This design was run with a modified .lib file in place of the original IHP SG13G2 PDK's. Gate delays, capacitances and power were changed (see the excerpt below), so these are not the results of the original IHP SG13G2. The PDK's .lef, .gds and wire RC files are unchanged.

File: src/rtl/rs_pair_pkg.sv
// Shared definitions for the reservation stations and the dispatch unit:
// RS IDs, instruction-type codes, the "operand ready" tag and entry states.
package rs_pair_pkg;

    localparam logic [3:0] ADD_0   = 4'b0001;
    localparam logic [3:0] ADD_1   = 4'b0010;
    localparam logic [3:0] MULT_0  = 4'b0011;
    localparam logic [3:0] MULT_1  = 4'b0100;
    localparam logic [3:0] FETCH_0 = 4'b0101;
    localparam logic [3:0] FETCH_1 = 4'b0110;
    localparam logic [3:0] STORE_0 = 4'b0111;
    localparam logic [3:0] STORE_1 = 4'b1000;

    // A source tag of 0 means the value is already present.
    localparam logic [3:0] TAG_READY = 4'b0000;

    typedef enum logic [1:0] {
        InstrAdd,
        InstrMult,
        InstrFetch,
        InstrStore
    } instr_type_e;

    typedef enum logic [1:0] {
        StFree,
        StWait,
        StReady,
        StIssued
    } rs_state_e;

endpackage

File: src/rtl/rs_entry.sv
// One reservation-station entry: lifecycle FSM, operand latches, CDB snoop
// and same-cycle dispatch bypass.
module rs_entry
    import rs_pair_pkg::*;
#(
    parameter int unsigned         TAG_LEN  = 4,
    parameter int unsigned         DATA_WID = 16,
    parameter logic [TAG_LEN-1:0]  RS_ID    = TAG_LEN'(ADD_0)
) (
    input  logic                clk,
    input  logic                rst_n,
    input  logic                disp_i,
    input  logic [TAG_LEN-1:0]  disp_tag0_i,
    input  logic [TAG_LEN-1:0]  disp_tag1_i,
    input  logic [DATA_WID-1:0] disp_val0_i,
    input  logic [DATA_WID-1:0] disp_val1_i,
    input  logic                cdb_valid_i,
    input  logic [TAG_LEN-1:0]  cdb_tag_i,
    input  logic [DATA_WID-1:0] cdb_data_i,
    input  logic                issue_i,
    output logic                ready_o,
    output logic                free_o,
    output logic                done_o,
    output logic [DATA_WID-1:0] op_a_o,
    output logic [DATA_WID-1:0] op_b_o
);

    localparam logic [TAG_LEN-1:0] TagRdy = TAG_LEN'(TAG_READY);

    rs_state_e             state_q, state_d;
    logic [TAG_LEN-1:0]    tag0_q, tag0_d, tag1_q, tag1_d;
    logic [DATA_WID-1:0]   val0_q, val0_d, val1_q, val1_d;
    logic                  done_q, done_d;

    always_ff @(posedge clk or negedge rst_n) begin
        if (!rst_n) begin
            state_q <= StFree;
            tag0_q  <= '0;
            tag1_q  <= '0;
            val0_q  <= '0;
            val1_q  <= '0;
            done_q  <= 1'b0;
        end else begin
            state_q <= state_d;
            tag0_q  <= tag0_d;
            tag1_q  <= tag1_d;
            val0_q  <= val0_d;
            val1_q  <= val1_d;
            done_q  <= done_d;
        end
    end

    always_comb begin
        state_d = state_q;
        tag0_d  = tag0_q;
        tag1_d  = tag1_q;
        val0_d  = val0_q;
        val1_d  = val1_q;
        done_d  = 1'b0;
        unique case (state_q)
            StFree: begin
                if (disp_i) begin
                    tag0_d = disp_tag0_i;
                    tag1_d = disp_tag1_i;
                    val0_d = disp_val0_i;
                    val1_d = disp_val1_i;
                    // Bypass: a producer broadcasting in the dispatch cycle
                    if (cdb_valid_i && disp_tag0_i != TagRdy && disp_tag0_i == cdb_tag_i) begin
                        tag0_d = TagRdy;
                        val0_d = cdb_data_i;
                    end
                    if (cdb_valid_i && disp_tag1_i != TagRdy && disp_tag1_i == cdb_tag_i) begin
                        tag1_d = TagRdy;
                        val1_d = cdb_data_i;
                    end
                    state_d = (tag0_d == TagRdy && tag1_d == TagRdy) ? StReady : StWait;
                end
            end
            StWait: begin
                if (cdb_valid_i && tag0_q != TagRdy && tag0_q == cdb_tag_i) begin
                    tag0_d = TagRdy;
                    val0_d = cdb_data_i;
                end
                if (cdb_valid_i && tag1_q != TagRdy && tag1_q == cdb_tag_i) begin
                    tag1_d = TagRdy;
                    val1_d = cdb_data_i;
                end
                if (tag0_d == TagRdy && tag1_d == TagRdy) state_d = StReady;
            end
            StReady: begin
                if (issue_i) state_d = StIssued;
            end
            StIssued: begin
                if (cdb_valid_i && cdb_tag_i == RS_ID) begin
                    state_d = StFree;
                    done_d  = 1'b1;
                end
            end
            default: state_d = StFree;
        endcase
    end

    always_comb begin
        ready_o = (state_q == StReady);
        free_o  = (state_q == StFree);
        done_o  = done_q;
        op_a_o  = val0_q;
        op_b_o  = val1_q;
    end

endmodule

File: src/rtl/rs_pair.sv
// Two-entry reservation station: dispatch decode and error detection, age
// tracking and a registered, stall-stable issue port to the functional unit.
module rs_pair
    import rs_pair_pkg::*;
#(
    parameter int unsigned        TAG_LEN  = 4,
    parameter int unsigned        DATA_WID = 16,
    parameter logic [TAG_LEN-1:0] RS_ID_0  = TAG_LEN'(ADD_0),
    parameter logic [TAG_LEN-1:0] RS_ID_1  = TAG_LEN'(ADD_1)
) (
    input  logic                clk,
    input  logic                rst_n,
    input  logic                disp1_valid,
    input  logic [TAG_LEN-1:0]  disp1_rs,
    input  logic [TAG_LEN-1:0]  disp1_tag0,
    input  logic [TAG_LEN-1:0]  disp1_tag1,
    input  logic [DATA_WID-1:0] disp1_val0,
    input  logic [DATA_WID-1:0] disp1_val1,
    input  logic                disp2_valid,
    input  logic [TAG_LEN-1:0]  disp2_rs,
    input  logic [TAG_LEN-1:0]  disp2_tag0,
    input  logic [TAG_LEN-1:0]  disp2_tag1,
    input  logic [DATA_WID-1:0] disp2_val0,
    input  logic [DATA_WID-1:0] disp2_val1,
    input  logic                cdb_valid,
    input  logic [TAG_LEN-1:0]  cdb_tag,
    input  logic [DATA_WID-1:0] cdb_data,
    output logic                fu_valid,
    input  logic                fu_ready,
    output logic [TAG_LEN-1:0]  fu_tag,
    output logic [DATA_WID-1:0] fu_op_a,
    output logic [DATA_WID-1:0] fu_op_b,
    output logic [1:0]          done,
    output logic [1:0]          busy,
    output logic                disp_err
);

    logic                hit1, hit2, tgt1, tgt2, acc1, acc2, err1, err2;
    logic [1:0]          free, ready, done_e, entry_disp, issue, avail;
    logic [TAG_LEN-1:0]  e_tag0 [2];
    logic [TAG_LEN-1:0]  e_tag1 [2];
    logic [DATA_WID-1:0] e_val0 [2];
    logic [DATA_WID-1:0] e_val1 [2];
    logic [DATA_WID-1:0] op_a [2];
    logic [DATA_WID-1:0] op_b [2];

    logic                age_q, age_d;
    logic                err_q, err_d;
    logic                fu_valid_q, fu_valid_d, fu_sel_q, fu_sel_d, hs;
    logic [TAG_LEN-1:0]  fu_tag_q, fu_tag_d;
    logic [DATA_WID-1:0] fu_op_a_q, fu_op_a_d, fu_op_b_q, fu_op_b_d;

    always_comb begin
        hit1 = disp1_valid && (disp1_rs == RS_ID_0 || disp1_rs == RS_ID_1);
        hit2 = disp2_valid && (disp2_rs == RS_ID_0 || disp2_rs == RS_ID_1);
        tgt1 = (disp1_rs == RS_ID_1);
        tgt2 = (disp2_rs == RS_ID_1);
        acc1 = hit1 && free[tgt1];
        err1 = hit1 && !free[tgt1];
        // Bus 1 wins when both buses name the same free entry
        acc2 = hit2 && free[tgt2] && !(acc1 && tgt1 == tgt2);
        err2 = hit2 && !acc2;
        err_d = err1 || err2;
        for (int k = 0; k < 2; k++) begin
            entry_disp[k] = (acc1 && tgt1 == 1'(k)) || (acc2 && tgt2 == 1'(k));
            if (acc1 && tgt1 == 1'(k)) begin
                e_tag0[k] = disp1_tag0;
                e_tag1[k] = disp1_tag1;
                e_val0[k] = disp1_val0;
                e_val1[k] = disp1_val1;
            end else begin
                e_tag0[k] = disp2_tag0;
                e_tag1[k] = disp2_tag1;
                e_val0[k] = disp2_val0;
                e_val1[k] = disp2_val1;
            end
        end
    end

    // age_q holds the index of the older entry
    always_comb begin
        age_d = age_q;
        if (entry_disp[0] && entry_disp[1]) age_d = tgt1;
        else if (entry_disp[0])             age_d = 1'b1;
        else if (entry_disp[1])             age_d = 1'b0;
    end

    for (genvar k = 0; k < 2; k++) begin : g_entry
        rs_entry #(
            .TAG_LEN  (TAG_LEN),
            .DATA_WID (DATA_WID),
            .RS_ID    ((k == 0) ? RS_ID_0 : RS_ID_1)
        ) u_entry (
            .clk         (clk),
            .rst_n       (rst_n),
            .disp_i      (entry_disp[k]),
            .disp_tag0_i (e_tag0[k]),
            .disp_tag1_i (e_tag1[k]),
            .disp_val0_i (e_val0[k]),
            .disp_val1_i (e_val1[k]),
            .cdb_valid_i (cdb_valid),
            .cdb_tag_i   (cdb_tag),
            .cdb_data_i  (cdb_data),
            .issue_i     (issue[k]),
            .ready_o     (ready[k]),
            .free_o      (free[k]),
            .done_o      (done_e[k]),
            .op_a_o      (op_a[k]),
            .op_b_o      (op_b[k])
        );
    end

    always_comb begin
        hs       = fu_valid_q && fu_ready;
        issue[0] = hs && !fu_sel_q;
        issue[1] = hs && fu_sel_q;
        avail    = ready & ~issue;
        fu_valid_d = fu_valid_q;
        fu_sel_d   = fu_sel_q;
        fu_tag_d   = fu_tag_q;
        fu_op_a_d  = fu_op_a_q;
        fu_op_b_d  = fu_op_b_q;
        // Presented operands stay frozen while the FU stalls
        if (!fu_valid_q || fu_ready) begin
            fu_valid_d = |avail;
            fu_sel_d   = (avail[0] && avail[1]) ? age_q : avail[1];
            if (|avail) begin
                fu_tag_d  = fu_sel_d ? RS_ID_1 : RS_ID_0;
                fu_op_a_d = op_a[fu_sel_d];
                fu_op_b_d = op_b[fu_sel_d];
            end
        end
    end

    always_ff @(posedge clk or negedge rst_n) begin
        if (!rst_n) begin
            age_q      <= 1'b0;
            err_q      <= 1'b0;
            fu_valid_q <= 1'b0;
            fu_sel_q   <= 1'b0;
            fu_tag_q   <= '0;
            fu_op_a_q  <= '0;
            fu_op_b_q  <= '0;
        end else begin
            age_q      <= age_d;
            err_q      <= err_d;
            fu_valid_q <= fu_valid_d;
            fu_sel_q   <= fu_sel_d;
            fu_tag_q   <= fu_tag_d;
            fu_op_a_q  <= fu_op_a_d;
            fu_op_b_q  <= fu_op_b_d;
        end
    end

    always_comb begin
        fu_valid = fu_valid_q;
        fu_tag   = fu_tag_q;
        fu_op_a  = fu_op_a_q;
        fu_op_b  = fu_op_b_q;
        done     = done_e;
        busy     = ~free;
        disp_err = err_q;
    end

endmodule
File: config.mk
export PLATFORM = ihp-sg13g2
export DESIGN_NAME = rs_pair
export DESIGN_NICKNAME = d
export VERILOG_FILES = /design/src/rtl/rs_pair_pkg.sv /design/src/rtl/rs_entry.sv /design/src/rtl/rs_pair.sv
export SDC_FILE = /design/constraint.sdc
export NUM_CORES = 1
export LEC_CHECK = 0
export BUFFER_PORTS_ARGS = -buffer_cell sg13g2_buf_2
export CAP_MARGIN = 20
export CORE_ASPECT_RATIO = 1.5
export CORE_MARGIN = 24
export CORE_UTILIZATION = 35
export CTS_CLUSTER_DIAMETER = 60
export DETAILED_ROUTE_END_ITERATION = 8
export LIB_FILES = /design/modified/sg13g2_stdcell_typ_1p20V_25C.lib
export SYNTH_ARGS = -nofsm -noshare
export SYNTH_HDL_FRONTEND = slang
export SYNTH_HIERARCHICAL = 1
export SYNTH_SLANG_ARGS = --single-unit
File: constraint.sdc
create_clock -name clk -period 3.5 [get_ports clk]
set_input_delay 0.35 -clock clk [delete_from_list [all_inputs] [get_ports clk]]
set_output_delay 0.35 -clock clk [all_outputs]
set_load 0.05 [all_outputs]
File: ihp-sg13g2_excerpts/config.mk
# From ihp-sg13g2/config.mk (excerpt)
# The design's config.mk overrides what is set with ?=.
export DONT_USE_CELLS += \
sg13g2_lgcp_1 \
sg13g2_sighold \
sg13g2_slgcp_1 \
sg13g2_dfrbp_2
export IO_PLACER_V ?= Metal2
export IO_PLACER_H ?= Metal3
export MIN_ROUTING_LAYER    ?= Metal2
export MAX_ROUTING_LAYER    ?= Metal5
File: ihp-sg13g2_excerpts/tech.lef
# From ihp-sg13g2/lef/sg13g2_tech.lef (excerpt)
LAYER Metal2
  TYPE ROUTING ;
  DIRECTION VERTICAL ;
  PITCH 0.48 ;
  WIDTH 0.20 ;
END Metal2
LAYER Metal3
  TYPE ROUTING ;
  DIRECTION HORIZONTAL ;
  PITCH 0.42 ;
  WIDTH 0.20 ;
END Metal3
LAYER Metal4
  TYPE ROUTING ;
  DIRECTION VERTICAL ;
  PITCH 0.48 ;
  WIDTH 0.20 ;
END Metal4
LAYER Metal5
  TYPE ROUTING ;
  DIRECTION HORIZONTAL ;
  PITCH 0.42 ;
  WIDTH 0.20 ;
END Metal5
# From ihp-sg13g2/lef/sg13g2_stdcell.lef (excerpt)
SITE CoreSite
  CLASS CORE ;
  SIZE 0.48 BY 3.78 ;
END CoreSite
File: ihp-sg13g2_excerpts/setRC.tcl
# From ihp-sg13g2/setRC.tcl (excerpt)
# kohm/um and pF/um, for estimates until the routed wires are extracted.
set_layer_rc -layer Metal2 -resistance 2.53519E-03 -capacitance 1.69121E-04
set_layer_rc -layer Metal3 -resistance 1.54329E-03 -capacitance 1.82832E-04
set_layer_rc -layer Metal4 -resistance 6.31424E-04 -capacitance 1.66454E-04
set_layer_rc -layer Metal5 -resistance 6.84051E-04 -capacitance 8.57431E-05
set_wire_rc -signal -resistance 2.07259E-03 -capacitance 1.73072E-04
set_wire_rc -clock -resistance 2.48603E-03 -capacitance 1.44812E-04
File: ihp-sg13g2_excerpts/modified/cells.lib
/* Modified .lib (not the original IHP SG13G2 values) */
/* An excerpt, not the whole library; the values are the modified ones that the flow read. It holds,
   for a selection of cell families, the type with the most total area after synthesis of the first
   run. It also covers part of the worst setup path after synthesis of the first run. Delay tables
   are given for some arcs of that path, cut to the rows and columns near its slews and loads. Of an
   arc's conditions, only those that set its delay on the path are kept. Further tables are
   examples, with their first few index points only. Everything else is left out. */
/* /design/modified/sg13g2_stdcell_typ_1p20V_25C.lib (modified) */
library (sg13g2_stdcell_typ_1p20V_25C) {
  delay_model : table_lookup;
  capacitive_load_unit (1,pf);
  leakage_power_unit : "1pW";
  time_unit : "1ns";
  voltage_unit : "1V";
  input_threshold_pct_fall : 50;
  input_threshold_pct_rise : 50;
  nom_voltage : 1.2;
  output_threshold_pct_fall : 50;
  output_threshold_pct_rise : 50;
  slew_lower_threshold_pct_fall : 20;
  slew_lower_threshold_pct_rise : 20;
  slew_upper_threshold_pct_fall : 80;
  slew_upper_threshold_pct_rise : 80;
  power_lut_template (POWER_7x7ds1) {
    variable_1 : input_transition_time;
    variable_2 : total_output_net_capacitance;
  }
  lu_table_template (TIMING_DELAY_7x7ds1) {
    variable_1 : input_net_transition;
    variable_2 : total_output_net_capacitance;
  }
  power_lut_template (passive_POWER_7x1ds1) {
    variable_1 : input_transition_time;
  }
  cell (sg13g2_a22oi_1) {
    area : 10.8486;
    cell_leakage_power : 97.2055;
    pin (Y) {
      direction : "output";
      function : "!((A1*A2)+(B1*B2))";
      max_capacitance : 0.3;
      timing () {
        related_pin : "A1";
        timing_sense : negative_unate;
        timing_type : combinational;
        cell_rise (TIMING_DELAY_7x7ds1) {
          index_1 ("0.0186, 0.0966");
          index_2 ("0.001, 0.0234, 0.039");
          values ( \
            "0.103825, 0.356256, 0.529423", \
            "0.157494, 0.420204, 0.594086" \
          );
        }
      }
      internal_power () {
        related_pin : "B2";
        rise_power (POWER_7x7ds1) {
          index_1 ("0.0186, 0.0966");
          index_2 ("0.001, 0.0234, 0.039");
          values ( \
            "0.00267612, 0.00292882, 0.00291662", \
            "0.00240226, 0.00269498, 0.00275746" \
          );
        }
      }
    }
    pin (A1) {
      direction : "input";
      capacitance : 0.00254496;
    }
    pin (A2) {
      direction : "input";
      capacitance : 0.00253847;
    }
    pin (B1) {
      direction : "input";
      capacitance : 0.00249105;
    }
    pin (B2) {
      direction : "input";
      capacitance : 0.00247262;
    }
  }
  cell (sg13g2_and2_1) {
    area : 9.072;
    cell_leakage_power : 103.208;
    pin (X) {
      direction : "output";
      function : "(A*B)";
      max_capacitance : 0.3;
    }
    pin (A) {
      direction : "input";
      capacitance : 0.00231373;
    }
    pin (B) {
      direction : "input";
      capacitance : 0.00230787;
    }
  }
  cell (sg13g2_and4_1) {
    area : 14.5152;
    pin (X) {
      direction : "output";
      function : "(A*B*C*D)";
      max_capacitance : 0.3;
      timing () {
        related_pin : "A";
        timing_sense : positive_unate;
        timing_type : combinational;
        cell_rise (TIMING_DELAY_7x7ds1) {
          index_1 ("0.174, 0.3294");
          index_2 ("0.001, 0.0234, 0.039");
          values ( \
            "0.333481, 0.500732, 0.591396", \
            "0.406914, 0.578152, 0.669274" \
          );
        }
      }
    }
    pin (A) {
      direction : "input";
      capacitance : 0.00215649;
    }
    pin (B) {
      direction : "input";
      capacitance : 0.00227117;
    }
    pin (C) {
      direction : "input";
      capacitance : 0.00226698;
    }
    pin (D) {
      direction : "input";
      capacitance : 0.00227423;
    }
  }
  cell (sg13g2_buf_16) {
    area : 45.36;
    pin (X) {
      direction : "output";
      function : "A";
      max_capacitance : 4.8;
      timing () {
        related_pin : "A";
        timing_sense : positive_unate;
        timing_type : combinational;
        cell_fall (TIMING_DELAY_7x7ds1) {
          index_1 ("0.0186, 0.0966");
          index_2 ("0.001, 0.3744, 0.624");
          values ( \
            "0.0789036, 0.16195, 0.20664", \
            "0.125196, 0.20986, 0.25444" \
          );
        }
      }
    }
    pin (A) {
      direction : "input";
      capacitance : 0.0136399;
    }
  }
  cell (sg13g2_buf_8) {
    area : 23.5872;
    cell_leakage_power : 630.348;
    pin (X) {
      direction : "output";
      function : "A";
      max_capacitance : 2.4;
    }
    pin (A) {
      direction : "input";
      capacitance : 0.00685262;
    }
  }
  cell (sg13g2_dfrbpq_1) {
    area : 48.9888;
    cell_leakage_power : 423.728;
    pin (Q) {
      direction : "output";
      function : "IQ";
      max_capacitance : 0.3;
      timing () {
        related_pin : "CLK";
        timing_sense : non_unate;
        timing_type : rising_edge;
        cell_fall (TIMING_DELAY_7x7ds1) {
          index_1 ("0.0186, 0.0966");
          index_2 ("0.001, 0.0234");
          values ( \
            "0.214456, 0.290674", \
            "0.266733, 0.343126" \
          );
        }
      }
    }
    pin (CLK) {
      direction : "input";
      capacitance : 0.00265889;
      internal_power () {
        rise_power (passive_POWER_7x1ds1) {
          index_1 ("0.0186, 0.0966");
          values ( \
            "0.00927931, 0.00895482" \
          );
        }
      }
    }
    pin (D) {
      direction : "input";
      capacitance : 0.00136284;
    }
    pin (RESET_B) {
      direction : "input";
      capacitance : 0.00488319;
    }
    ff (IQ,IQN) {
      clear : "RESET_B'";
      clocked_on : "CLK";
      next_state : "D";
    }
  }
  cell (sg13g2_inv_1) {
    area : 5.4432;
    cell_leakage_power : 36.5419;
    pin (Y) {
      direction : "output";
      function : "!(A)";
      max_capacitance : 0.3;
      timing () {
        related_pin : "A";
        timing_sense : negative_unate;
        timing_type : combinational;
        cell_rise (TIMING_DELAY_7x7ds1) {
          index_1 ("0.0186, 0.0966");
          index_2 ("0.001, 0.0234");
          values ( \
            "0.0304358, 0.125647", \
            "0.0589534, 0.188521" \
          );
        }
      }
    }
    pin (A) {
      direction : "input";
      capacitance : 0.00289612;
    }
  }
  cell (sg13g2_mux2_1) {
    area : 18.144;
    cell_leakage_power : 179.827;
    pin (X) {
      direction : "output";
      function : "(!S*A0)+(S*A1)";
      max_capacitance : 0.3;
      timing () {
        related_pin : "S";
        timing_sense : positive_unate;
        timing_type : combinational;
        when : "(!A0 * A1)";
        cell_fall (TIMING_DELAY_7x7ds1) {
          index_1 ("0.0186, 0.0966");
          index_2 ("0.001, 0.0234");
          values ( \
            "0.141783, 0.228075", \
            "0.181723, 0.268314" \
          );
        }
      }
      timing () {
        related_pin : "S";
        timing_sense : negative_unate;
        timing_type : combinational;
        when : "(A0 * !A1)";
        cell_fall (TIMING_DELAY_7x7ds1) {
          index_1 ("0.0186, 0.0966, 0.174");
          index_2 ("0.001, 0.0234, 0.039");
          values ( \
            "0.181575, 0.268136, 0.315462", \
            "0.22531, 0.311776, 0.359262", \
            "0.253178, 0.33949, 0.387172" \
          );
        }
      }
      internal_power () {
        related_pin : "S";
        rise_power (POWER_7x7ds1) {
          index_1 ("0.0186, 0.0966");
          index_2 ("0.001, 0.0234, 0.039");
          values ( \
            "0.00780602, 0.00813334, 0.00815699", \
            "0.00772747, 0.00803819, 0.00808841" \
          );
        }
      }
    }
    pin (A0) {
      direction : "input";
      capacitance : 0.002002;
    }
    pin (A1) {
      direction : "input";
      capacitance : 0.00207692;
    }
    pin (S) {
      direction : "input";
      capacitance : 0.00363622;
    }
  }
  cell (sg13g2_nand2_1) {
    area : 7.2576;
    cell_leakage_power : 49.5598;
    pin (Y) {
      direction : "output";
      function : "!(A*B)";
      max_capacitance : 0.3;
    }
    pin (A) {
      direction : "input";
      capacitance : 0.00259734;
    }
    pin (B) {
      direction : "input";
      capacitance : 0.00268031;
    }
  }
  cell (sg13g2_nand2_2) {
    area : 10.8864;
    pin (Y) {
      direction : "output";
      function : "!(A*B)";
      max_capacitance : 0.6;
      timing () {
        related_pin : "B";
        timing_sense : negative_unate;
        timing_type : combinational;
        cell_fall (TIMING_DELAY_7x7ds1) {
          index_1 ("0.0966, 0.174, 0.3294");
          index_2 ("0.001, 0.0468");
          values ( \
            "0.0676795, 0.200781", \
            "0.083457, 0.23801", \
            "0.103176, 0.299131" \
          );
        }
      }
    }
    pin (A) {
      direction : "input";
      capacitance : 0.00503246;
    }
    pin (B) {
      direction : "input";
      capacitance : 0.00514182;
    }
  }
  cell (sg13g2_nor2_1) {
    area : 7.2576;
    cell_leakage_power : 42.291;
    pin (Y) {
      direction : "output";
      function : "!(A+B)";
      max_capacitance : 0.3;
    }
    pin (A) {
      direction : "input";
      capacitance : 0.00279743;
    }
    pin (B) {
      direction : "input";
      capacitance : 0.00268554;
    }
  }
  cell (sg13g2_nor3_2) {
    area : 16.3296;
    pin (Y) {
      direction : "output";
      function : "!(A+B+C)";
      max_capacitance : 0.6;
      timing () {
        related_pin : "A";
        timing_sense : negative_unate;
        timing_type : combinational;
        cell_rise (TIMING_DELAY_7x7ds1) {
          index_1 ("0.0186, 0.0966, 0.174");
          index_2 ("0.001, 0.0468");
          values ( \
            "0.145925, 0.573732", \
            "0.198321, 0.63091", \
            "0.22943, 0.676341" \
          );
        }
      }
    }
    pin (A) {
      direction : "input";
      capacitance : 0.00529891;
    }
    pin (B) {
      direction : "input";
      capacitance : 0.00529166;
    }
    pin (C) {
      direction : "input";
      capacitance : 0.0051261;
    }
  }
  cell (sg13g2_o21ai_1) {
    area : 9.072;
    cell_leakage_power : 69.652;
    pin (Y) {
      direction : "output";
      function : "!((A1+A2)*B1)";
      max_capacitance : 0.3;
      timing () {
        related_pin : "A1";
        timing_sense : negative_unate;
        timing_type : combinational;
        cell_rise (TIMING_DELAY_7x7ds1) {
          index_1 ("0.0186, 0.0966");
          index_2 ("0.001, 0.0234");
          values ( \
            "0.0748625, 0.250462", \
            "0.10679, 0.286756" \
          );
        }
      }
    }
    pin (A1) {
      direction : "input";
      capacitance : 0.00269724;
    }
    pin (A2) {
      direction : "input";
      capacitance : 0.00267248;
    }
    pin (B1) {
      direction : "input";
      capacitance : 0.0025677;
    }
  }
  cell (sg13g2_or2_1) {
    area : 9.072;
    cell_leakage_power : 105.703;
    pin (X) {
      direction : "output";
      function : "(A+B)";
      max_capacitance : 0.3;
      timing () {
        related_pin : "A";
        timing_sense : positive_unate;
        timing_type : combinational;
        cell_rise (TIMING_DELAY_7x7ds1) {
          index_1 ("0.0186, 0.0966");
          index_2 ("0.001, 0.0234");
          values ( \
            "0.0620034, 0.134575", \
            "0.102883, 0.176031" \
          );
        }
      }
    }
    pin (A) {
      direction : "input";
      capacitance : 0.00170344;
    }
    pin (B) {
      direction : "input";
      capacitance : 0.00158501;
    }
  }
  cell (sg13g2_tielo) {
    area : 7.2576;
    cell_leakage_power : 52.0632;
    pin (L_LO) {
      direction : "output";
      function : "0";
    }
  }
  cell (sg13g2_xnor2_1) {
    area : 14.5152;
    cell_leakage_power : 161.657;
    pin (Y) {
      direction : "output";
      function : "!(A^B)";
      max_capacitance : 0.3;
      timing () {
        related_pin : "A";
        timing_sense : non_unate;
        timing_type : combinational;
        cell_rise (TIMING_DELAY_7x7ds1) {
          index_1 ("0.0186, 0.0966");
          index_2 ("0.001, 0.0234");
          values ( \
            "0.0603797, 0.206921", \
            "0.090951, 0.242627" \
          );
        }
      }
    }
    pin (A) {
      direction : "input";
      capacitance : 0.00494718;
    }
    pin (B) {
      direction : "input";
      capacitance : 0.00447771;
    }
  }
}
(results with the modified .lib)
Cells and area after synthesis of the first run, for the excerpt's cell types
Instances and area: dfrbpq_1 (number 124, area of all instances 6074.6 sq um); mux2_1 (number 145, area of all instances 2630.9 sq um); a22oi_1 (number 80, area of all instances 867.9 sq um); nand2_1 (number 113, area of all instances 820.1 sq um); buf_8 (number 16, area of all instances 377.4 sq um); inv_1 (number 57, area of all instances 310.3 sq um); buf_16 (number 6, area of all instances 272.2 sq um); xnor2_1 (number 16, area of all instances 232.2 sq um); nor2_1 (number 18, area of all instances 130.6 sq um); and2_1 (number 14, area of all instances 127.0 sq um); nor3_2 (number 5, area of all instances 81.6 sq um); o21ai_1 (number 9, area of all instances 81.6 sq um); and4_1 (number 4, area of all instances 58.1 sq um); or2_1 (number 6, area of all instances 54.4 sq um); nand2_2 (number 2, area of all instances 21.8 sq um); tielo (number 1, area of all instances 7.3 sq um); other types (20) (number 168, area of all instances 1881.5 sq um); all cells (number 784, area of all instances 14029.5 sq um).

Worst setup path after synthesis of the first run, arc by arc
No wires, ideal clock.

Kind: flip-flop to flip-flop. Clock arrival at the launching flip-flop: 0.0000 ns.

Arcs: dfrbpq_1 (arc CLK -> Q, edges rise -> fall, input slew 0.0000 ns, fanout 1, load 0.0134 pF, cell delay 0.2442 ns); buf_16 (arc A -> X, edges fall -> fall, input slew 0.0696 ns, fanout 9, load 0.0226 pF, cell delay 0.1140 ns); nor2_1 (arc B -> Y, edges fall -> rise, input slew 0.0275 ns, fanout 4, load 0.0105 pF, cell delay 0.1980 ns); and4_1 (arc A -> X, edges rise -> rise, input slew 0.2201 ns, fanout 1, load 0.0070 pF, cell delay 0.4001 ns); buf_8 (arc A -> X, edges rise -> rise, input slew 0.1151 ns, fanout 5, load 0.0602 pF, cell delay 0.1540 ns); buf_16 (arc A -> X, edges rise -> rise, input slew 0.0583 ns, fanout 10, load 0.0367 pF, cell delay 0.1028 ns); mux2_1 (arc S -> X, edges rise -> fall, input slew 0.0311 ns, fanout 3, load 0.0124 pF, cell delay 0.2326 ns); nor3_2 (arc A -> Y, edges fall -> rise, input slew 0.0802 ns, fanout 2, load 0.0056 pF, cell delay 0.2303 ns); nor3_1 (arc C -> Y, edges rise -> fall, input slew 0.1682 ns, fanout 1, load 0.0026 pF, cell delay 0.1370 ns); o21ai_1 (arc A1 -> Y, edges fall -> rise, input slew 0.0941 ns, fanout 4, load 0.0128 pF, cell delay 0.2004 ns); nand2_2 (arc B -> Y, edges rise -> fall, input slew 0.1830 ns, fanout 7, load 0.0237 pF, cell delay 0.1623 ns); buf_2 (arc A -> X, edges fall -> fall, input slew 0.1152 ns, fanout 10, load 0.0360 pF, cell delay 0.1893 ns); mux2_1 (arc S -> X, edges fall -> fall, input slew 0.0851 ns, fanout 1, load 0.0020 pF, cell delay 0.1796 ns); mux2_1 (arc A0 -> X, edges fall -> fall, input slew 0.0428 ns, fanout 1, load 0.0014 pF, cell delay 0.1418 ns).

Data arrival time: 2.6866 ns. Required time: 3.3260 ns. Setup slack: 0.6394 ns.

(results with the modified .lib)
==> results of run 1 <==
[cell usage after synthesis]
cell      instances
or3_1             2
and3_1            5
nand2b_1         10
buf_1            11
nor4_1            5
nand2_1         113
a22oi_1          80
buf_2            13
nor2b_2           4
and2_1           14
xnor2_1          16
nand3_1          15
a21o_1            5
a21oi_2          26
nor3_1            6
nor2b_1           9
buf_16            6
nor2_1           18
or2_1             6
nand4_1          10
mux2_1          145
inv_1            57
nand3b_1          3
and4_1            4
nand2_2           2
buf_8            16
dfrbpq_1        124
nor3_2            5
nor2_2            2
xor2_1           13
a221oi_1          4
a21oi_1          17
or4_1             1
o21ai_1           9
tielo             1
buf_4             7
[per-layer routing]
| layer | wire length [µm] | vias up | GRT usage (%) |
|---|---|---|---|
| Metal5 | 0 | - | 0 |
| Metal4 | 1170 | 0 | 0.0638 |
| Metal3 | 14600 | 195 | 11.0 |
| Metal2 | 19300 | 3108 | 19.7 |
| Metal1 | - | 3350 | - |
[power by group]
group,switching (µW),internal (µW)
clock network,501,963
logic,988,569
registers,170,2130
total,1660,3660
[stage by stage]
stage               cell area, µm²  utilization, %  setup WS, ns  total power, µW  hold WS, ns
floorplan                    14000               -         0.639             3410        0.350
global placement             15200            38.6         0.192             3850        0.364
detailed placement           15200            38.6         0.105             3880        0.371
CTS                          16800            42.4         0.127             5350        0.180
global route                 16800            42.5         0.146             5600        0.195
finish                       16800            42.5         0.336             5320        0.212
[area by class of cell]
type / instances / area [µm²]
Fill cell: 2410 / 22700
Multi-Input combinational cell: 549 / 6700
Sequential cell: 124 / 6070
Timing Repair Buffer: 255 / 2140
Clock buffer: 49 / 1500
Inverter: 57 / 310
Clock inverter: 4 / 21.8
Tie cell: 2 / 14.5
[tightest hold or removal path: stages]
cell and delay, ns:
buf_2 0.11, nand2_1 0.05, a22oi_1 0.08
[state kept, by name, summed over array words and instances (netlist names)]
| name | flops |
|---|---|
| g_entry.u_entry/op_a_o | 32 |
| g_entry.u_entry/state_q | 4 |
| age_q | 1 |
| g_entry.u_entry/tag0_q | 8 |
| fu_op_a | 16 |
| g_entry.u_entry/op_b_o | 32 |
| g_entry.u_entry/tag1_q | 8 |
| g_entry.u_entry/done_o | 2 |
| fu_sel_q | 1 |
| fu_op_b | 16 |
| disp_err | 1 |
| fu_valid | 1 |
| fu_tag | 2 |
[placed cells by master, fill, tap and decap left out, drive strengths merged]
cell type,n
or3,2
nor2b,13
or2,6
a21o,5
nor2,20
a22oi,80
and4,4
inv,61
tielo,2
nor4,5
nand3b,3
nand2,115
nand2b,10
and2,14
xnor2,16
nand3,15
or4,1
dfrbpq,124
buf,304
o21ai,9
a21oi,43
a221oi,4
xor2,13
nand4,10
mux2,145
nor3,11
and3,5
[cell families after synthesis]
kind of cell    after synthesis  share of synthesized area, %
mux                         145                          18.8
other cells                   1                        0.0517
simple gates                234                          14.5
flops                       124                          43.3
buf+inv                     110                          8.98
xor+xnor                     29                          3.00
compound gates              141                          11.4
[path summary, 6_finish.rpt]
check                           cells after the start                                      start  slack [ns]                                   endpoint
min in group asynchronous                           1                                      rst_n        0.24   g_entry[1].u_entry/op_b_o[6]$_DFFE_PN0P_
worst min-delay path                                3                               cdb_data[14]        0.21  g_entry[1].u_entry/op_b_o[14]$_DFFE_PN0P_
worst max register to register                     11  g_entry[0].u_entry/state_q[1]$_DFFE_PN0P_        0.34   g_entry[0].u_entry/op_a_o[1]$_DFFE_PN0P_
worst max-delay path                               11  g_entry[0].u_entry/state_q[1]$_DFFE_PN0P_        0.34   g_entry[0].u_entry/op_a_o[1]$_DFFE_PN0P_
worst min register to register                      2   g_entry[0].u_entry/op_a_o[3]$_DFFE_PN0P_        0.38                     fu_op_a[3]$_DFFE_PN0P_
max in group asynchronous                           4                                      rst_n        2.27  g_entry[1].u_entry/op_b_o[12]$_DFFE_PN0P_
[timing repair]
item                                    4_1_cts  5_1_grt
hold buffers                                  0        0
endpoints found under the setup margin        0       28
resized for setup                             0        3
hold endpoints to repair                      0        0
setup buffers                                 0        1
==> flow_metrics.py, run 1 <==
metrics = {
    "clocking": {
        "cts_max_path_buffers": 3,
        "clkTransAtPathRegs_ns": 0.03,
        "cts_tree": "done",
        "cts_sinks": 124,
        "cts_buffers": 49,
        "htree_levels": 5,
        "cts-root-buf": "buf_8",
        "clk-insertion-delay-late_ns": 0.44,
    },
    "yosys": {
        "synth_warnings": 5,
        "yosysSeqAreaShare_pct": 43.3,
        "synth_cells": 784,
        "synth.avg_cell_area_um2": 17.9,
        "yosys_register_bits": 124,
        "synth_area_leaders": "dfrbpq_1, mux2_1, a22oi_1",
        "synth.top_cell.area_share_pct": 43.3,
        "synth_top_area_cell": "dfrbpq_1",
        "synth_cell_types": 36,
        "syn_area_um2": 14000,
    },
    "placed_design": {
        "dp_hpwl_um": 29000,
        "gp_congestion": 0.563,
        "place_inst": 986,
        "io_buffers": 153,
    },
    "worst_setup_path": {
        "cp_slowest_cell": "and4_1",
        "critPathLaunchType": "flip-flop",
        "crit_path_cell_trace": "nor2_1 -> and4_1 -> buf_1 -> mux2_1 -> nor3_2 -> nor3_1 -> o21ai_1 -> nand2_2 -> buf_1 -> mux2_1 -> mux2_1",
        "cp.buffers_inverters": 2,
        "critPathMaxFanout": 8,
        "worstSetupPathType": "flip-flop to flip-flop",
        "crit_arrival_ns": 3.44,
        "crit_family": "simple AND/OR/NAND/NOR gates",
        "max_stage_delay_ns": 0.45,
        "endpoint_kind": "flip-flop",
        "critPathMostFrequentCell": "mux2_1",
        "worstPathRequired_ns": 3.78,
    },
    "grt": {
        "grt_overflow_total": 0,
        "grt_first_pass_wirelength_um": 51000,
        "antenna_found_initial": 0,
        "grt_pass1_vias": 6738,
        "grt_usage_pct": 7.45,
        "grt_max_degree": 17,
    },
    "power": {
        "power.density_nw_per_um2": 317,
        "ir_drop_mv": 5.21,
        "leakage_uw": 1.35,
    },
    "finish": {
        "area_growth_pct": 19.5,
        "antenna_cells": 0,
        "drive_gt1_share_pct": 24.2,
        "stdcell_count": 1040,
        "nets": 1152,
    },
    "drt": {
        "drc_errors": 0,
        "wl_um": 35100,
        "vias": 6653,
        "antenna_left": 0,
        "drtIter0Drc": 418,
        "wl_per_cell_um": 33.8,
        "first_pass_iters": 5,
        "vias_per_cell": 6.40,
    },
    "timing": {
        "drv_fanout": 1,
        "slew_headroom_pct": 63.7,
        "slew_violations": 0,
        "rsz0062_at_grt": "no",
        "fmax_mhz": 316,
        "fin_crit_sh_pct": 90.4,
        "final.min_clock_period_ns": 3.16,
        "hold_viol_final": 0,
        "clock_skew_ns": 0.00907,
        "fin_setup_tns_ns": 0,
        "finalSetupViolCount": 0,
        "tightest_slew_ns": 0.911,
    },
    "floorplan": {
        "fp.coreArea_um2": 39500,
        "die_area_um2": 62000,
        "initial_core_util_pct": 35.5,
        "die_h_um": 293,
        "ios": 156,
        "rows": 64,
        "die_x_um": 211,
        "n_tap_cell": 0,
    },
    "job": {
        "drv_cap": 0,
    },
    "status": {
        "status": "finished, violations left",
        "violations": "max-fanout violations",
    },
    "min_path": {
        "holdCritPathClass": "primary input to flip-flop",
    },
}
Note: power is estimated with default switching activity, not from simulation.
==> inputs of run 2 (changes only) <==
==> constraint.sdc (replaced) <==
create_clock -name clk -period 3.18 [get_ports clk]
set_input_delay 0.318 -clock clk [delete_from_list [all_inputs] [get_ports clk]]
set_output_delay 0.318 -clock clk [all_outputs]
set_load 0.05 [all_outputs]
(results with the modified .lib)
==> flow_metrics.py, run 2 (synthesis gave the netlist of run 1 again) <==
metrics = {
    "status": {
        "status": "finished, violations left",
        "violations": "max-fanout violations",
    },
    "finish": {
        "drive_gt1_share_pct": 25.0,
        "nets": 1183,
        "final_util_pct": 43.2,
        "final_cell_area_um2": 17000,
        "mostFrequentLayoutCell": "buf_2",
        "antenna_cells": 0,
        "layout_common_cells": "buf_2, mux2_1, dfrbpq_1",
        "area_growth_pct": 21.5,
    },
    "grt": {
        "antenna_found_initial": 0,
        "grt_pass1_vias": 6872,
        "grt_overflow_total": 0,
        "grt_max_degree": 17,
        "grt_usage_pct": 7.53,
        "grt_first_pass_wirelength_um": 51300,
    },
    "placed_design": {
        "gp_congestion": 0.557,
        "dp_hpwl_um": 29000,
        "io_buffers": 153,
        "place_area_um2": 15400,
    },
    "drt": {
        "drtIter0Drc": 361,
        "vias_per_cell": 6.25,
        "wl_um": 35200,
        "drc_errors": 0,
        "wl_per_cell_um": 32.8,
        "antenna_left": 0,
        "first_pass_iters": 5,
        "vias": 6694,
    },
    "timing": {
        "final.min_clock_period_ns": 2.92,
        "slew_headroom_pct": 64.6,
        "tightest_slew_ns": 0.888,
        "hold_viol_final": 0,
        "fmax_mhz": 343,
        "drv_fanout": 1,
        "clock_skew_ns": 0.0125,
        "finalSetupViolCount": 0,
        "hold_slack_ns": 0.196,
        "slew_violations": 0,
        "fin_crit_sh_pct": 91.7,
    },
    "power": {
        "swShare_pct": 31.0,
        "power.density_nw_per_um2": 344,
        "pwr-share-clk_pct": 27.0,
        "power_switching_uw": 1820,
        "p_int_uw": 4050,
        "comb_power_share_pct": 29.8,
        "p_seq_share_pct": 43.2,
        "leakage_uw": 1.34,
        "ir_drop_mv": 6.65,
    },
    "floorplan": {
        "die_x_um": 211,
        "rows": 64,
        "n_tap_cell": 0,
        "ios": 156,
        "fp.coreArea_um2": 39500,
        "die_area_um2": 62000,
        "die_h_um": 293,
        "initial_core_util_pct": 35.5,
    },
    "worst_setup_path": {
        "cp.buffers_inverters": 1,
        "crit_path_cell_trace": "nor2_2 -> and4_1 -> buf_4 -> mux2_2 -> xnor2_1 -> nand4_1 -> a22oi_1 -> nand4_1 -> a221oi_1 -> a21o_1",
        "worstSetupPathType": "flip-flop to flip-flop",
        "crit_arrival_ns": 3.18,
        "max_stage_delay_ns": 0.41,
        "endpoint_kind": "flip-flop",
        "critPathLaunchType": "flip-flop",
        "crit_family": "simple AND/OR/NAND/NOR gates",
        "critPathMostFrequentCell": "nand4_1",
        "cp_slowest_cell": "and4_1",
        "critPathMaxFanout": 8,
        "worstPathRequired_ns": 3.44,
    },
    "clocking": {
        "clkTransAtPathRegs_ns": 0.03,
        "htree_levels": 5,
        "clk-insertion-delay-late_ns": 0.44,
        "cts-root-buf": "buf_8",
        "cts_max_path_buffers": 3,
        "cts_tree": "done",
        "cts_buffers": 49,
        "cts_hold_buf": 0,
        "cts_sinks": 124,
    },
    "job": {
        "drv_cap": 0,
    },
    "min_path": {
        "holdCritPathClass": "primary input to flip-flop",
    },
}
[run 2: cell count changes in the layout (fill, tap and decap cells not counted), moves of 2 or more]
cell | before | now
nor2b_1 | 9 | 7
buf_1 | 94 | 117
and2_1 | 14 | 9
buf_2 | 161 | 167
and2_2 | 0 | 5
nor2b_2 | 4 | 6
buf_4 | 0 | 2
[run 2: worst reg2reg max path, delay by kind of cell, from the launching register on]
| family | cells | stage delay, ns |
|---|---|---|
| xor gates and xnor gates | 1 | 0.13 |
| and+or+nand+nor | 4 | 1.00 |
| DFF | 1 | 0.25 |
| muxes | 1 | 0.30 |
| AOI/OAI and AO/OA | 3 | 0.85 |
| buffers and inverters | 1 | 0.21 |
[run 2: timing repair]
action / 4_1_cts / 5_1_grt
resized for setup: 1 / 14
setup endpoints to repair: 4 / 61
setup buffers: 0 / 6
pin swaps: 0 / 6
[run 2: area by class of cell]
type	count	area, µm²
timing repair buffer	286	2390
clock buffer	49	1500
tie	2	14.5
inverter	57	310
multi-input combinational	549	6730
sequential	124	6070
fill	2386	22400
clock inverter	4	21.8
[run 2: path summary, 6_finish.rpt]
path / from / to / slack [ns] / depth (start not counted)
max: g_entry[1].u_entry/state_q[0]$_DFFE_PN0P_ / g_entry[1].u_entry/state_q[1]$_DFFE_PN0P_ / 0.26 / 10
min: cdb_data[0] / g_entry[1].u_entry/op_b_o[0]$_DFFE_PN0P_ / 0.20 / 3
max reg2reg: g_entry[1].u_entry/state_q[0]$_DFFE_PN0P_ / g_entry[1].u_entry/state_q[1]$_DFFE_PN0P_ / 0.26 / 10
min reg2reg: g_entry[0].u_entry/op_a_o[14]$_DFFE_PN0P_ / fu_op_a[14]$_DFFE_PN0P_ / 0.38 / 2
max in group asynchronous: rst_n / g_entry[0].u_entry/op_a_o[8]$_DFFE_PN0P_ / 2.01 / 4
min in group asynchronous: rst_n / g_entry[1].u_entry/op_b_o[9]$_DFFE_PN0P_ / 0.44 / 2
[run 2: metal layers]
| metal | wire length, µm | part of all wire (%) | vias to the layer above | global-route usage, % |
|---|---|---|---|---|
| Metal1 | - | - | 3424 | - |
| Metal2 | 18500 | 53 | 3063 | 19.5 |
| Metal3 | 14500 | 41 | 203 | 11.1 |
| Metal4 | 2080 | 5.9 | 4 | 0.574 |
| Metal5 | 17 | 0.048 | - | 0 |
[run 2: power by group through the flow]
stage / Combinational [µW] / Clock, µW / Sequential, µW
6_report: 1750 / 1590 / 2540
5_1_grt: 1920 / 1690 / 2580
4_1_cts: 1750 / 1600 / 2540
3_5_place_dp: 1740 / 0 / 2560
3_3_place_gp: 1720 / 0 / 2550
2_1_floorplan: 912 / 0 / 2840
[run 2: metrics by stage]
step | worst slack, ns | power [µW] | TNS [ns] | instances
after detailed placement | -0.0503 | 4290 | -0.0780 | 1012
after CTS | 0.0171 | 5890 | 0 | 1065
final | 0.263 | 5870 | 0 | 1071
after global placement | 0.0191 | 4260 | 0 | 1012
after floorplan | 0.319 | 3760 | 0 | 785
after global routing | -0.0122 | 6190 | -0.0222 | 1071
==> inputs of run 3 (changes only) <==
--- a/config.mk
+++ b/config.mk
@@ -10,6 +10,7 @@
 export CORE_ASPECT_RATIO = 1.5
 export CORE_MARGIN = 24
 export CORE_UTILIZATION = 35
+export CTS_BUF_LIST = sg13g2_buf_4
 export CTS_CLUSTER_DIAMETER = 60
 export DETAILED_ROUTE_END_ITERATION = 8
 export LIB_FILES = /design/modified/sg13g2_stdcell_typ_1p20V_25C.lib
(results with the modified .lib)
==> flow_metrics.py, run 3 (synthesis gave the netlist of run 1 again) <==
metrics = {
    "grt": {
        "grt_pass1_vias": 6844,
        "grt_max_degree": 17,
        "antenna_found_initial": 0,
        "grt_overflow_total": 0,
        "grt_first_pass_wirelength_um": 51300,
        "grt_usage_pct": 7.49,
    },
    "drt": {
        "first_pass_iters": 5,
        "wl_um": 35100,
        "wl_metal3_um": 14400,
        "antenna_left": 0,
        "drc_errors": 0,
        "vias": 6733,
        "wl_per_cell_um": 32.7,
        "metal2Wirelength_um": 18500,
        "metal4_length_um": 2220,
        "vias_per_cell": 6.29,
        "drtIter0Drc": 441,
    },
    "timing": {
        "slew_violations": 0,
        "tightest_slew_ns": 0.772,
        "fin_crit_sh_pct": 92.2,
        "hold_slack_ns": 0.142,
        "drv_fanout": 1,
        "slew_headroom_pct": 69.2,
        "hold_viol_final": 0,
        "final.min_clock_period_ns": 2.93,
        "clock_skew_ns": 0.0212,
        "fmax_mhz": 341,
        "finalSetupViolCount": 0,
    },
    "worst_setup_path": {
        "crit_arrival_ns": 3.19,
        "crit_family": "simple AND/OR/NAND/NOR gates",
        "critPathMaxFanout": 8,
        "timing.reg2reg.setup_slack_ns": 0.25,
        "cp.buffers_inverters": 2,
        "max_stage_delay_ns": 0.41,
        "endpoint_kind": "flip-flop",
        "critPathLaunchType": "flip-flop",
        "worstSetupPathType": "flip-flop to flip-flop",
        "cp_slowest_cell": "and4_1",
        "crit_path_cell_trace": "nor2_2 -> and4_1 -> buf_4 -> mux2_1 -> nor3_1 -> o21ai_1 -> nand2b_1 -> and2_2 -> buf_2 -> a21oi_2 -> a22oi_1",
        "worstPathRequired_ns": 3.44,
    },
    "finish": {
        "antenna_cells": 0,
        "nets": 1183,
        "layout_common_cells": "buf_2, mux2_1, dfrbpq_1",
        "final_util_pct": 41.1,
        "area_growth_pct": 15.7,
        "drive_gt1_share_pct": 24.6,
        "mostFrequentLayoutCell": "buf_2",
    },
    "power": {
        "p_int_uw": 3380,
        "ir_drop_mv": 6.29,
        "p_seq_share_pct": 49.9,
        "comb_power_share_pct": 34.3,
        "power_switching_uw": 1690,
        "power.density_nw_per_um2": 312,
        "leakage_uw": 1.36,
        "swShare_pct": 33.3,
        "pwr-share-clk_pct": 15.8,
    },
    "floorplan": {
        "rows": 64,
        "die_h_um": 293,
        "initial_core_util_pct": 35.5,
        "die_area_um2": 62000,
        "ios": 156,
        "n_tap_cell": 0,
        "fp.coreArea_um2": 39500,
        "die_x_um": 211,
    },
    "job": {
        "drv_cap": 0,
    },
    "min_path": {
        "holdCritPathClass": "primary input to flip-flop",
    },
    "placed_design": {
        "gp_congestion": 0.557,
        "io_buffers": 153,
        "dp_hpwl_um": 29000,
    },
    "clocking": {
        "cts_tree": "done",
        "cts_max_path_buffers": 3,
        "cts_sinks": 124,
        "cts_hold_buf": 0,
        "clk-insertion-delay-late_ns": 0.49,
        "htree_levels": 5,
        "clkTransAtPathRegs_ns": 0.04,
        "cts-root-buf": "buf_4",
        "cts_buffers": 49,
    },
    "status": {
        "status": "finished, violations left",
        "violations": "max-fanout violations",
    },
}
[run 3: cell types whose count changed in the layout (fill, tap and decap cells not counted)]
cell	previous run	this run
nor3_2	7	6
buf_2	167	166
buf_8	33	0
buf_16	16	0
buf_4	2	50
buf_1	117	119
mux2_2	1	0
mux2_1	144	145
nor3_1	4	5
[run 3: final timing paths]
kind                                                            from                                   endpoint  depth (start not counted)
max in group asynchronous                                      rst_n   g_entry[0].u_entry/op_a_o[8]$_DFFE_PN0P_                          4
setup / recovery           g_entry[1].u_entry/state_q[1]$_DFFE_PN0P_  g_entry[1].u_entry/op_a_o[14]$_DFFE_PN0P_                         11
min in group asynchronous                                      rst_n   g_entry[1].u_entry/op_b_o[9]$_DFFE_PN0P_                          2
hold reg to reg             g_entry[0].u_entry/op_a_o[5]$_DFFE_PN0P_                     fu_op_a[5]$_DFFE_PN0P_                          2
setup reg to reg           g_entry[1].u_entry/state_q[1]$_DFFE_PN0P_  g_entry[1].u_entry/op_a_o[14]$_DFFE_PN0P_                         11
hold / removal                                           cdb_data[1]   g_entry[1].u_entry/op_a_o[1]$_DFFE_PN0P_                          3
[run 3: layout make-up]
cell class	instances	area, µm²
inverter	57	310
tie	2	14.5
clock inverter	4	21.8
timing repair buffer	286	2380
multi-input combinational	549	6720
clock buffer	49	711
sequential	124	6070
fill	2457	23200
[run 3: per-layer routing]
metal / global-route usage [%] / part of all wire, %
Metal5: 0 / 0.040
Metal4: 0.518 / 6.3
Metal3: 10.9 / 41
Metal2: 19.6 / 53
[run 3: power by group through the flow]
stage,logic (µW),registers [µW],clock network (µW)
5_1_grt,1920,2570,896
3_3_place_gp,1720,2550,0
3_5_place_dp,1740,2560,0
4_1_cts,1750,2530,809
2_1_floorplan,912,2840,0
6_report,1740,2530,799
[run 3: what timing repair did]
| item | in CTS | in global routing |
|---|---|---|
| setup endpoints to repair | 7 | 58 |
| setup buffers | 0 | 6 |
| pin swaps | 0 | 4 |
| endpoints found under the hold margin | 0 | 0 |
| gates resized for setup | 1 | 10 |
| gates cloned | 0 | 0 |
[run 3: metrics by stage]
| step | TNS [ns] | setup WS [ns] | instances | total power [µW] | area, µm² |
|---|---|---|---|---|---|
| final | 0 | 0.248 | 1071 | 5070 | 16200 |
| after global routing | -0.0720 | -0.0190 | 1071 | 5380 | 16200 |
| after CTS | 0 | 0.0182 | 1065 | 5090 | 16200 |
| after detailed placement | -0.0780 | -0.0503 | 1012 | 4290 | 15400 |
| after global placement | 0 | 0.0191 | 1012 | 4260 | 15400 |
| after floorplan | 0 | 0.319 | 785 | 3760 | 14000 |
[run 3: worst min-delay path, cell delays in order]
cell and delay [ns]:
buf_2 0.10, nand2_1 0.05, a22oi_1 0.10
